`src/rtl/hazard_scoreboard_if.sv`:
```
// Pipeline-side bundle for hazard_scoreboard: decode/execute/mem/wb indices,
// long-unit status and perf clear in; stall/flush/forward/scoreboard/counters out.
interface hazard_scoreboard_if #(
  parameter int NREGS = 32,
  parameter int AW    = $clog2(NREGS),
  parameter int CNT_W = 16
);
  logic [AW-1:0]    Rs1D, Rs2D, RdD;
  logic             UsesRs1D, UsesRs2D, LongOpD;
  logic [AW-1:0]    Rs1E, Rs2E, RdE;
  logic             LoadE, LongIssueE, PCSrcE;
  logic             SrcAImmE, ALUSrcE;
  logic [AW-1:0]    RdM, RdW;
  logic             RegWriteM, RegWriteW;
  logic             LongWbValid;
  logic [AW-1:0]    LongWbRd;
  logic             LongUnitBusy;
  logic             PerfClr;
  logic             StallF, StallD, FlushD, FlushE;
  logic [1:0]       ForwardAE, ForwardBE;
  logic [NREGS-1:0] PendingMask;
  logic             ScoreboardBusy;
  logic [CNT_W-1:0] LoadStallCnt, SbStallCnt, FlushCnt;

  modport master (
    output Rs1D, Rs2D, RdD, UsesRs1D, UsesRs2D, LongOpD,
    output Rs1E, Rs2E, RdE, LoadE, LongIssueE, PCSrcE,
    output SrcAImmE, ALUSrcE, RdM, RdW, RegWriteM, RegWriteW,
    output LongWbValid, LongWbRd, LongUnitBusy, PerfClr,
    input  StallF, StallD, FlushD, FlushE,
    input  ForwardAE, ForwardBE, PendingMask, ScoreboardBusy,
    input  LoadStallCnt, SbStallCnt, FlushCnt
  );

  modport slave (
    input  Rs1D, Rs2D, RdD, UsesRs1D, UsesRs2D, LongOpD,
    input  Rs1E, Rs2E, RdE, LoadE, LongIssueE, PCSrcE,
    input  SrcAImmE, ALUSrcE, RdM, RdW, RegWriteM, RegWriteW,
    input  LongWbValid, LongWbRd, LongUnitBusy, PerfClr,
    output StallF, StallD, FlushD, FlushE,
    output ForwardAE, ForwardBE, PendingMask, ScoreboardBusy,
    output LoadStallCnt, SbStallCnt, FlushCnt
  );
endinterface

```
`src/rtl/hazard_scoreboard.sv`:
```
// Hazard unit: M/W forwarding, load-use, long-op pending-write scoreboard,
// busy-unit stall, branch priority. Ports: clk, rst_n, bus (slave).
// Define HAZARD_PERF_EN for saturating stall/flush counters (else tied 0).
module hazard_scoreboard #(
  parameter int NREGS = 32,
  parameter int AW    = $clog2(NREGS),
  parameter int CNT_W = 16
) (
  input  logic clk,
  input  logic rst_n,
  hazard_scoreboard_if.slave bus
);
  logic [NREGS-1:0] pendingMask;
  logic [NREGS-1:0] setVec, clrVec, nextMask;
  logic             issueValid;
  logic             src1v, src2v;
  logic             lwStall, sbStall, structStall, hz;
  logic [1:0]       fwdA, fwdB;

  function automatic logic [1:0] fwdSel(
    input logic          imm,
    input logic [AW-1:0] rs
  );
    logic [1:0] sel;
    if (imm)
      sel = 2'b11;
    else if (rs != '0 && rs == bus.RdM && bus.RegWriteM)
      sel = 2'b10;
    else if (rs != '0 && rs == bus.RdW && bus.RegWriteW)
      sel = 2'b01;
    else
      sel = 2'b00;
    return sel;
  endfunction

  // An op issuing this edge is pending for D already, before its bit lands.
  function automatic logic sbHit(input logic [AW-1:0] r);
    return pendingMask[r] || (issueValid && bus.RdE == r);
  endfunction

  assign fwdA = fwdSel(bus.SrcAImmE, bus.Rs1E);
  assign fwdB = fwdSel(bus.ALUSrcE, bus.Rs2E);

  assign issueValid = bus.LongIssueE && bus.RdE != '0;
  assign src1v = bus.UsesRs1D && bus.Rs1D != '0;
  assign src2v = bus.UsesRs2D && bus.Rs2D != '0;

  assign lwStall = bus.LoadE && bus.RdE != '0 &&
                   ((src1v && bus.Rs1D == bus.RdE) ||
                    (src2v && bus.Rs2D == bus.RdE));

  // RdD term catches WAW against a still-pending long op.
  assign sbStall = (src1v && sbHit(bus.Rs1D)) ||
                   (src2v && sbHit(bus.Rs2D)) ||
                   (bus.RdD != '0 && sbHit(bus.RdD));

  assign structStall = bus.LongOpD &&
                       (bus.LongUnitBusy || bus.LongIssueE);

  assign hz = lwStall || sbStall || structStall;

  assign bus.StallF    = hz && !bus.PCSrcE;
  assign bus.StallD    = hz && !bus.PCSrcE;
  assign bus.FlushD    = bus.PCSrcE;
  assign bus.FlushE    = bus.PCSrcE || hz;
  assign bus.ForwardAE = fwdA;
  assign bus.ForwardBE = fwdB;

  // Set is OR-ed after the clear so a same-index set/clear keeps the bit.
  assign setVec   = issueValid ? (NREGS'(1) << bus.RdE) : '0;
  assign clrVec   = bus.LongWbValid ? (NREGS'(1) << bus.LongWbRd) : '0;
  assign nextMask = ((pendingMask & ~clrVec) | setVec) & ~NREGS'(1);

  always_ff @(posedge clk or negedge rst_n) begin
    if (!rst_n)
      pendingMask <= '0;
    else
      pendingMask <= nextMask;
  end

  assign bus.PendingMask    = pendingMask;
  assign bus.ScoreboardBusy = |pendingMask;

`ifdef HAZARD_PERF_EN
  logic [CNT_W-1:0] loadCnt, sbCnt, flushCnt;

  function automatic logic [CNT_W-1:0] satInc(
    input logic [CNT_W-1:0] c,
    input logic             en
  );
    return (en && c != '1) ? c + CNT_W'(1) : c;
  endfunction

  always_ff @(posedge clk or negedge rst_n) begin
    if (!rst_n) begin
      loadCnt  <= '0;
      sbCnt    <= '0;
      flushCnt <= '0;
    end else if (bus.PerfClr) begin
      loadCnt  <= '0;
      sbCnt    <= '0;
      flushCnt <= '0;
    end else begin
      loadCnt  <= satInc(loadCnt, lwStall && !bus.PCSrcE);
      sbCnt    <= satInc(sbCnt, (sbStall || structStall) &&
                         !lwStall && !bus.PCSrcE);
      flushCnt <= satInc(flushCnt, bus.PCSrcE);
    end
  end

  assign bus.LoadStallCnt = loadCnt;
  assign bus.SbStallCnt   = sbCnt;
  assign bus.FlushCnt     = flushCnt;
`else
  logic unusedPerfClr;
  assign unusedPerfClr    = bus.PerfClr;
  assign bus.LoadStallCnt = '0;
  assign bus.SbStallCnt   = '0;
  assign bus.FlushCnt     = '0;
`endif
endmodule

```
`src/flat_wrapper.sv`:
```
// flat-port wrapper written by rule: the top's interface ports become plain ports
module hazard_scoreboard_flat 
#(
  parameter int NREGS = 32,
  parameter int AW    = $clog2(NREGS),
  parameter int CNT_W = 16
)
  (clk, rst_n, bus_Rs1D, bus_Rs2D, bus_RdD, bus_UsesRs1D, bus_UsesRs2D, bus_LongOpD, bus_Rs1E, bus_Rs2E, bus_RdE, bus_LoadE, bus_LongIssueE, bus_PCSrcE, bus_SrcAImmE, bus_ALUSrcE, bus_RdM, bus_RdW, bus_RegWriteM, bus_RegWriteW, bus_LongWbValid, bus_LongWbRd, bus_LongUnitBusy, bus_PerfClr, bus_StallF, bus_StallD, bus_FlushD, bus_FlushE, bus_ForwardAE, bus_ForwardBE, bus_PendingMask, bus_ScoreboardBusy, bus_LoadStallCnt, bus_SbStallCnt, bus_FlushCnt);
  hazard_scoreboard_if #(.NREGS(NREGS), .AW(AW), .CNT_W(CNT_W)) bus_i ();
  input  logic clk;
  input  logic rst_n;
  input wire logic [$bits(bus_i.Rs1D)-1:0] bus_Rs1D;
  input wire logic [$bits(bus_i.Rs2D)-1:0] bus_Rs2D;
  input wire logic [$bits(bus_i.RdD)-1:0] bus_RdD;
  input wire logic [$bits(bus_i.UsesRs1D)-1:0] bus_UsesRs1D;
  input wire logic [$bits(bus_i.UsesRs2D)-1:0] bus_UsesRs2D;
  input wire logic [$bits(bus_i.LongOpD)-1:0] bus_LongOpD;
  input wire logic [$bits(bus_i.Rs1E)-1:0] bus_Rs1E;
  input wire logic [$bits(bus_i.Rs2E)-1:0] bus_Rs2E;
  input wire logic [$bits(bus_i.RdE)-1:0] bus_RdE;
  input wire logic [$bits(bus_i.LoadE)-1:0] bus_LoadE;
  input wire logic [$bits(bus_i.LongIssueE)-1:0] bus_LongIssueE;
  input wire logic [$bits(bus_i.PCSrcE)-1:0] bus_PCSrcE;
  input wire logic [$bits(bus_i.SrcAImmE)-1:0] bus_SrcAImmE;
  input wire logic [$bits(bus_i.ALUSrcE)-1:0] bus_ALUSrcE;
  input wire logic [$bits(bus_i.RdM)-1:0] bus_RdM;
  input wire logic [$bits(bus_i.RdW)-1:0] bus_RdW;
  input wire logic [$bits(bus_i.RegWriteM)-1:0] bus_RegWriteM;
  input wire logic [$bits(bus_i.RegWriteW)-1:0] bus_RegWriteW;
  input wire logic [$bits(bus_i.LongWbValid)-1:0] bus_LongWbValid;
  input wire logic [$bits(bus_i.LongWbRd)-1:0] bus_LongWbRd;
  input wire logic [$bits(bus_i.LongUnitBusy)-1:0] bus_LongUnitBusy;
  input wire logic [$bits(bus_i.PerfClr)-1:0] bus_PerfClr;
  output wire logic [$bits(bus_i.StallF)-1:0] bus_StallF;
  output wire logic [$bits(bus_i.StallD)-1:0] bus_StallD;
  output wire logic [$bits(bus_i.FlushD)-1:0] bus_FlushD;
  output wire logic [$bits(bus_i.FlushE)-1:0] bus_FlushE;
  output wire logic [$bits(bus_i.ForwardAE)-1:0] bus_ForwardAE;
  output wire logic [$bits(bus_i.ForwardBE)-1:0] bus_ForwardBE;
  output wire logic [$bits(bus_i.PendingMask)-1:0] bus_PendingMask;
  output wire logic [$bits(bus_i.ScoreboardBusy)-1:0] bus_ScoreboardBusy;
  output wire logic [$bits(bus_i.LoadStallCnt)-1:0] bus_LoadStallCnt;
  output wire logic [$bits(bus_i.SbStallCnt)-1:0] bus_SbStallCnt;
  output wire logic [$bits(bus_i.FlushCnt)-1:0] bus_FlushCnt;
  assign bus_i.Rs1D = bus_Rs1D;
  assign bus_i.Rs2D = bus_Rs2D;
  assign bus_i.RdD = bus_RdD;
  assign bus_i.UsesRs1D = bus_UsesRs1D;
  assign bus_i.UsesRs2D = bus_UsesRs2D;
  assign bus_i.LongOpD = bus_LongOpD;
  assign bus_i.Rs1E = bus_Rs1E;
  assign bus_i.Rs2E = bus_Rs2E;
  assign bus_i.RdE = bus_RdE;
  assign bus_i.LoadE = bus_LoadE;
  assign bus_i.LongIssueE = bus_LongIssueE;
  assign bus_i.PCSrcE = bus_PCSrcE;
  assign bus_i.SrcAImmE = bus_SrcAImmE;
  assign bus_i.ALUSrcE = bus_ALUSrcE;
  assign bus_i.RdM = bus_RdM;
  assign bus_i.RdW = bus_RdW;
  assign bus_i.RegWriteM = bus_RegWriteM;
  assign bus_i.RegWriteW = bus_RegWriteW;
  assign bus_i.LongWbValid = bus_LongWbValid;
  assign bus_i.LongWbRd = bus_LongWbRd;
  assign bus_i.LongUnitBusy = bus_LongUnitBusy;
  assign bus_i.PerfClr = bus_PerfClr;
  assign bus_StallF = bus_i.StallF;
  assign bus_StallD = bus_i.StallD;
  assign bus_FlushD = bus_i.FlushD;
  assign bus_FlushE = bus_i.FlushE;
  assign bus_ForwardAE = bus_i.ForwardAE;
  assign bus_ForwardBE = bus_i.ForwardBE;
  assign bus_PendingMask = bus_i.PendingMask;
  assign bus_ScoreboardBusy = bus_i.ScoreboardBusy;
  assign bus_LoadStallCnt = bus_i.LoadStallCnt;
  assign bus_SbStallCnt = bus_i.SbStallCnt;
  assign bus_FlushCnt = bus_i.FlushCnt;
  hazard_scoreboard #(.NREGS(NREGS), .AW(AW), .CNT_W(CNT_W)) u_core (.clk(clk), .rst_n(rst_n), .bus(bus_i));
endmodule
```
`config.mk`:
```
export PLATFORM = ihp-sg13g2
export DESIGN_NAME = hazard_scoreboard_flat
export DESIGN_NICKNAME = d
export VERILOG_FILES = /design/src/rtl/hazard_scoreboard_if.sv /design/src/rtl/hazard_scoreboard.sv /design/src/flat_wrapper.sv
export SDC_FILE = /design/constraint.sdc
export NUM_CORES = 1
export LEC_CHECK = 0
export ABC_AREA = 1
export BUFFER_PORTS_ARGS = -buffer_cell sg13g2_buf_2
export CAP_MARGIN = 30
export CORE_ASPECT_RATIO = 0.6
export CORE_UTILIZATION = 48
export CTS_BUF_LIST = sg13g2_buf_8
export DETAILED_ROUTE_END_ITERATION = 10
export PLACE_DENSITY = 0.8
export RECOVER_POWER = 25
export SLEW_MARGIN = 20
export SYNTH_ARGS = -nofsm -noshare
export SYNTH_HDL_FRONTEND = slang
export SYNTH_SLANG_ARGS = --single-unit
```
`constraint.sdc`:
```
create_clock -name clk -period 0.8 [get_ports clk]
set_input_delay 0.04 -clock clk [delete_from_list [all_inputs] [get_ports clk]]
set_output_delay 0.04 -clock clk [all_outputs]
set_load 0.01 [all_outputs]
```
==> impl_metrics.ini, run 1 <==
[status]
status = finished, violations left
failed_checks = setup timing

[place]
portBuffers = 98
gp_congestion = 0.605
hpwl_mm = 18.3

[critical_path]
crit_buf_inv = 2
cp.depth = 12
crit_top_cell = nand2_1
end_kind = output pin
cp_slowest_cell = dfrbpq_2
critPathLaunchType = register
critical_path_required_ns = 0.76
rr_worst_depth = 3
worst_ep_arrival_time_ns = 1.27
crit_type = reg2out
crit_fanout = 3
crit_path_cell_trace = inv_2 -> nor2_1 -> nor3_2 -> nand2_1 -> nand3_1 -> nand2_1 -> nand2_1 -> nand3_1 -> nand2_1 -> nor2b_2 -> nand2_2 -> buf_2
critPathMaxStageDelay_ns = 0.21
path_delay_family = simple AND/OR/NAND/NOR gates

[sta]
fin_crit_ns = 1.31
fin_crit_sh_pct = 163
slew_headroom_pct = 87.7
grt_setup_unrepaired = yes
max_freq_mhz = 766
fin_worst_skew_ns = 0
fanout_violations = 0
worstMarginPinSlew_ns = 0.309
hold_viol_final = 0
setup_slack_ns = -0.505
timing.hold.ws_ns = 0.139
fin_setup_tns_ns = -2.06
maxSlewViolCount = 0
final-setup-viol-count = 9

[synthesis]
syn-instance-count = 562
ys_ff_latch = 31
yosysWarnings = 1
ys.flop_type = dfrbpq_1
ys_types = 33
syn_avg_cell_area_um2 = 11.2
syn_area_um2 = 6270
ys_seq_area_share_pct = 24.2

[pwr]
total_power_mw = 7.03
p_per_area_nw_per_um2 = 785
p_leak_nw = 313
peakVddDrop_v = 0.0204

[clocking]
cts_made_buffers = 9
cts_sinks = 31
cts-root-buf = buf_8
ctsHoldBuffers = 0
insertion_delay_ns = 0.17
cts.clk_slew.worst_paths_ns = 0.03
cts.htree.levels = 3
cts_buffer_depth = 2
cts_tree = done

[grt]
overflow = 0
first_global_vias = 4800
antenna_found_initial = 0
grt_max_degree = 9
grt_usage_pct = 13.6
grt_pass1_wl_mm = 34.9

[routing]
ant_nets = 0
drt_iter0_markers = 616
wl_metal3_mm = 10.9
drtPass1Iterations = 5
wl_per_cell_um = 31.3
metal4WireLength_mm = 3.65
routed_wl_mm = 25.6
wl_metal2_mm = 10.9
vias_per_cell = 6.41
vias = 5240
drcViolationCount = 0

[final_layout]
num_antenna_cells = 0
drive_gt1_share_pct = 30.0
largest_reg_flops = 31
fin_nets = 873
syn2layout_area_growth_pct = 42.8

[die]
ioPinCount = 149
initial_core_util_pct = 49.1
dieWidth_um = 183
rows = 23
well_tap_count = 0
core_area_um2 = 12800
die_height_um = 124
dieArea_um2 = 22600

[flow_run]
maxCapViolCount = 0

[hold_path]
worstHoldPathType = in2async
==> cell usage after synthesis (2+ instances only) <==
cell | instances | area (um2)
o21ai_1 | 87 | 789
nand2_1 | 85 | 617
buf_1 | 60 | 435
inv_1 | 57 | 310
nand3_1 | 52 | 472
dfrbpq_1 | 31 | 1520
nand4_1 | 26 | 283
a21oi_1 | 25 | 227
nor2_1 | 23 | 167
nand2_2 | 14 | 152
nor3_1 | 12 | 109
xnor2_1 | 11 | 160
nand2b_1 | 9 | 81.6
xor2_1 | 9 | 131
nor4_1 | 8 | 87.1
buf_2 | 7 | 63.5
nor2b_1 | 6 | 54.4
a22oi_1 | 5 | 54.2
nor2_2 | 5 | 54.4
buf_4 | 4 | 58.1
buf_8 | 4 | 94.3
inv_2 | 4 | 29.0
buf_16 | 3 | 136
a21oi_2 | 2 | 29.0
inv_4 | 2 | 21.8
nand3b_1 | 2 | 25.4
nor2b_2 | 2 | 25.4
or4_1 | 2 | 29.0
==> through the flow <==
| step | utilization [%] | std cells | cell area (um2) | setup slack [ns] |
|---|---|---|---|---|
| 5_1_grt | 70.1 | 817 | 8960 | -0.576 |
| 3_5_place_dp | 63.2 | 782 | 8070 | -0.319 |
| 6_report | 70.1 | 817 | 8960 | -0.505 |
| 4_1_cts | 68.0 | 808 | 8690 | -0.419 |
| 2_1_floorplan | - | 610 | 6690 | -0.145 |
| 3_3_place_gp | 63.2 | 782 | 8070 | -0.252 |
==> cell families (layout without fill, tap and decap cells) <==
| kind of cell | Yosys count | count (layout) | share of synthesized area [%] |
|---|---|---|---|
| other | 1 | 49 | 0.116 |
| AND/OR/NAND/NOR | 249 | 249 | 35.0 |
| AO/OA/AOI/OAI | 120 | 120 | 17.7 |
| flip-flops | 31 | 31 | 24.2 |
| buffers and inverters | 141 | 348 | 18.3 |
| XOR/XNOR | 20 | 20 | 4.63 |
==> layout by cell type, fill, tap and decap left out, types with 3 or more instances in the layout <==
cell type and n:
buf_1 137, buf_2 106, o21ai_1 87, nand2_1 80, nand3_1 52, tielo 49, inv_1 33, nand4_1 26
inv_2 25, dfrbpq_2 25, a21oi_1 24, buf_8 23, nand2_2 19, nor2_1 19, xnor2_1 11, xor2_1 9
nand2b_1 9, nor3_1 9, inv_4 9, nor2_2 9, buf_4 8, nor2b_1 6, dfrbpq_1 6, a22oi_1 5
buf_16 5, nor4_2 4, nor4_1 4, nor3_2 4, a21oi_2 3
==> layout make-up <==
cell class                      instances  area [um2]
Tie cell                               49         356
Sequential cell                        31        1560
Fill cell                             613        3810
Multi-Input combinational cell        389        3700
Inverter                               63         463
Clock inverter                          6        32.7
Clock buffer                            9         212
Timing Repair Buffer                  270        2630
==> power by group <==
part           internal, mW  switching [mW]  total [mW]
sequential             2.63           0.373        3.00
combinational          1.08            1.59        2.67
clock                 0.847           0.517        1.36
total                  4.56            2.48        7.03
==> what timing repair did <==
| item | 4_1_cts | 5_1_grt |
|---|---|---|
| setup endpoints to repair | 17 | 26 |
| gates cloned | 0 | 0 |
| resized for setup | 46 | 47 |
| setup buffers | 11 | 10 |
| pin swaps | 30 | 27 |
==> per-layer routing <==
layer	global-route usage [%]	up-vias	share of wire, %
Metal5	0.0467	-	0.75
Metal4	1.86	30	14
Metal3	21.9	532	42
Metal2	32.1	2368	42
Metal1	-	2310	-
==> final timing paths <==
kind                                                 startpoint                              endpoint  slack [ns]
max in group asynchronous                                 rst_n  u_core.bus.PendingMask[23]$_DFF_PN0_        0.26
hold / removal                                            rst_n   u_core.bus.PendingMask[1]$_DFF_PN0_        0.14
min in group clk                                bus_LongWbRd[3]  u_core.bus.PendingMask[30]$_DFF_PN0_        0.18
hold reg to reg            u_core.bus.PendingMask[19]$_DFF_PN0_  u_core.bus.PendingMask[19]$_DFF_PN0_        0.40
setup reg to reg           u_core.bus.PendingMask[13]$_DFF_PN0_  u_core.bus.PendingMask[13]$_DFF_PN0_        0.11
setup / recovery            u_core.bus.PendingMask[9]$_DFF_PN0_                            bus_FlushE       -0.51
(Power assumes the default switching activity.)
==> run 2: changes to the inputs <==
Settings changed: CELL_PAD_IN_SITES_DETAIL_PLACEMENT from default to 1, CELL_PAD_IN_SITES_GLOBAL_PLACEMENT from default to 1, CORE_UTILIZATION 48 to 34, CTS_BUF_LIST sg13g2_buf_8 to sg13g2_buf_16, PLACE_DENSITY 0.8 to default, PLACE_DENSITY_LB_ADDON from default to 0.1.
==> impl_metrics.ini, run 2 (synthesis results as in run 1) <==
[final_layout]
drive_gt1_share_pct = 29.5
layout_commonest_cell = buf_1
syn2layout_area_growth_pct = 49.4
fin_area_um2 = 9370
num_antenna_cells = 0
final_cell_mix = buf_1 (139), buf_2 (105), o21ai_1 (87), nand2_1 (82), nand3_1 (52)
fin_util_pct = 52.5
fin_nets = 879
largest_reg_flops = 31

[sta]
max_freq_mhz = 790
fin_setup_tns_ns = -1.93
fanout_violations = 0
fin_crit_ns = 1.27
slew_headroom_pct = 91.2
fin_worst_skew_ns = 0
final-setup-viol-count = 8
worstMarginPinSlew_ns = 0.220
fin_crit_sh_pct = 158
maxSlewViolCount = 0
setup_slack_ns = -0.467
grt_setup_unrepaired = yes
hold_viol_final = 0

[place]
dp_slack_ns = -0.396
gp_congestion = 0.538
placedInstanceArea_um2 = 8190
portBuffers = 98
hpwl_mm = 21.6

[clocking]
cts_sinks = 31
cts.clk_slew.worst_paths_ns = 0.02
cts.htree.levels = 3
cts_tree = done
insertion_delay_ns = 0.16
cts_buffer_depth = 2
cts-root-buf = buf_16
ctsHoldBuffers = 0
cts_made_buffers = 9

[grt]
grt_pass1_wl_mm = 37.5
first_global_vias = 4975
antenna_found_initial = 0
overflow = 0
grt_max_degree = 9
grt_usage_pct = 11.5

[routing]
vias_per_cell = 5.68
routed.top_layer = Metal5
drcViolationCount = 0
vias = 4679
wl_per_cell_um = 31.6
drtPass1Iterations = 5
routed_wl_mm = 26.1
wl_metal3_mm = 12.6
metal4WireLength_um = 933
drt_iter0_markers = 298
wl_metal2_mm = 12.4
ant_nets = 0

[status]
status = finished, violations left
failed_checks = setup timing

[pwr]
total_power_mw = 7.99
peakVddDrop_v = 0.0334
p_per_area_nw_per_um2 = 853
p_leak_nw = 504

[critical_path]
critPathLaunchType = register
critical_path_required_ns = 0.76
cp_slowest_cell = dfrbpq_2
crit_type = reg2out
r2r_start = u_core.bus.PendingMask[18]$_DFF_PN0_
crit_fanout = 3
end_kind = output pin
crit_path_cell_trace = inv_2 -> a21oi_1 -> o21ai_1 -> nand3_1 -> nand3_1 -> nand3b_1 -> a21oi_2 -> nand2_2 -> nor2b_2 -> nand2_2 -> buf_2
cp-startpoint = u_core.bus.PendingMask[11]$_DFF_PN0_
crit_buf_inv = 2
path_delay_family = simple AND/OR/NAND/NOR gates
critPathMaxStageDelay_ns = 0.18
worst_ep_arrival_time_ns = 1.23

[die]
core_area_um2 = 17800
initial_core_util_pct = 35.2
ioPinCount = 149
die_height_um = 140
dieArea_um2 = 29500
well_tap_count = 0
rows = 27
dieWidth_um = 210

[hold_path]
min_from = bus_LongWbRd[3]
worstHoldPathType = in2reg

[flow_run]
maxCapViolCount = 0
==> run 2: cell count changes in the layout (fill, tap and decap cells not counted), sizes merged <==
cell / change
buf: +6
inv: +1
==> run 2: layout make-up <==
type                    count  area (um2)
tie cells                  49         356
flip-flops and latches     31        1560
multi-input cells         389        3710
inverters                  63         474
clock buffers               9         408
clock inverters             7        38.1
repair buffers            276        2820
fillers                  1382        8470
==> run 2: path summary, 6_finish.rpt <==
check                                                       end  slack (ns)  cells after the start
setup / recovery                                     bus_FlushE       -0.47                     11
hold / removal             u_core.bus.PendingMask[27]$_DFF_PN0_        0.19                      4
setup reg to reg           u_core.bus.PendingMask[18]$_DFF_PN0_        0.09                      4
hold reg to reg            u_core.bus.PendingMask[27]$_DFF_PN0_        0.39                      3
max in group asynchronous  u_core.bus.PendingMask[20]$_DFF_PN0_        0.30                      2
min in group asynchronous   u_core.bus.PendingMask[8]$_DFF_PN0_        0.22                      1
==> run 2: timing repair <==
item,CTS,global route
setup buffers,9,10
gates cloned,0,0
gates resized for setup,49,35
setup endpoints to repair,7,18
hold endpoints to repair,0,0
pin swaps,24,24
==> run 2: layer usage <==
| layer | vias up | GRT usage, % |
|---|---|---|
| Metal1 | 2324 | - |
| Metal2 | 2214 | 26.1 |
| Metal3 | 139 | 20.6 |
| Metal4 | 2 | 0 |
| Metal5 | - | 0 |
==> run 2: worst register-to-register path, stage by stage (launching register included) <==
cell and delay [ns]:
dfrbpq_1 0.18, buf_1 0.09, buf_1 0.13, o21ai_1 0.07, o21ai_1 0.08
==> run 2: metrics by stage <==
step | hold WS [ns] | instances
after floorplan | 0.137 | 610
after global placement | 0.214 | 790
after CTS | 0.121 | 814
final | 0.187 | 824
after detailed placement | 0.224 | 790
after global routing | 0.210 | 824
==> run 2: power by group <==
part           switching [mW]  internal [mW]
registers               0.354           2.62
clock network           0.639           1.66
logic                    1.55           1.16
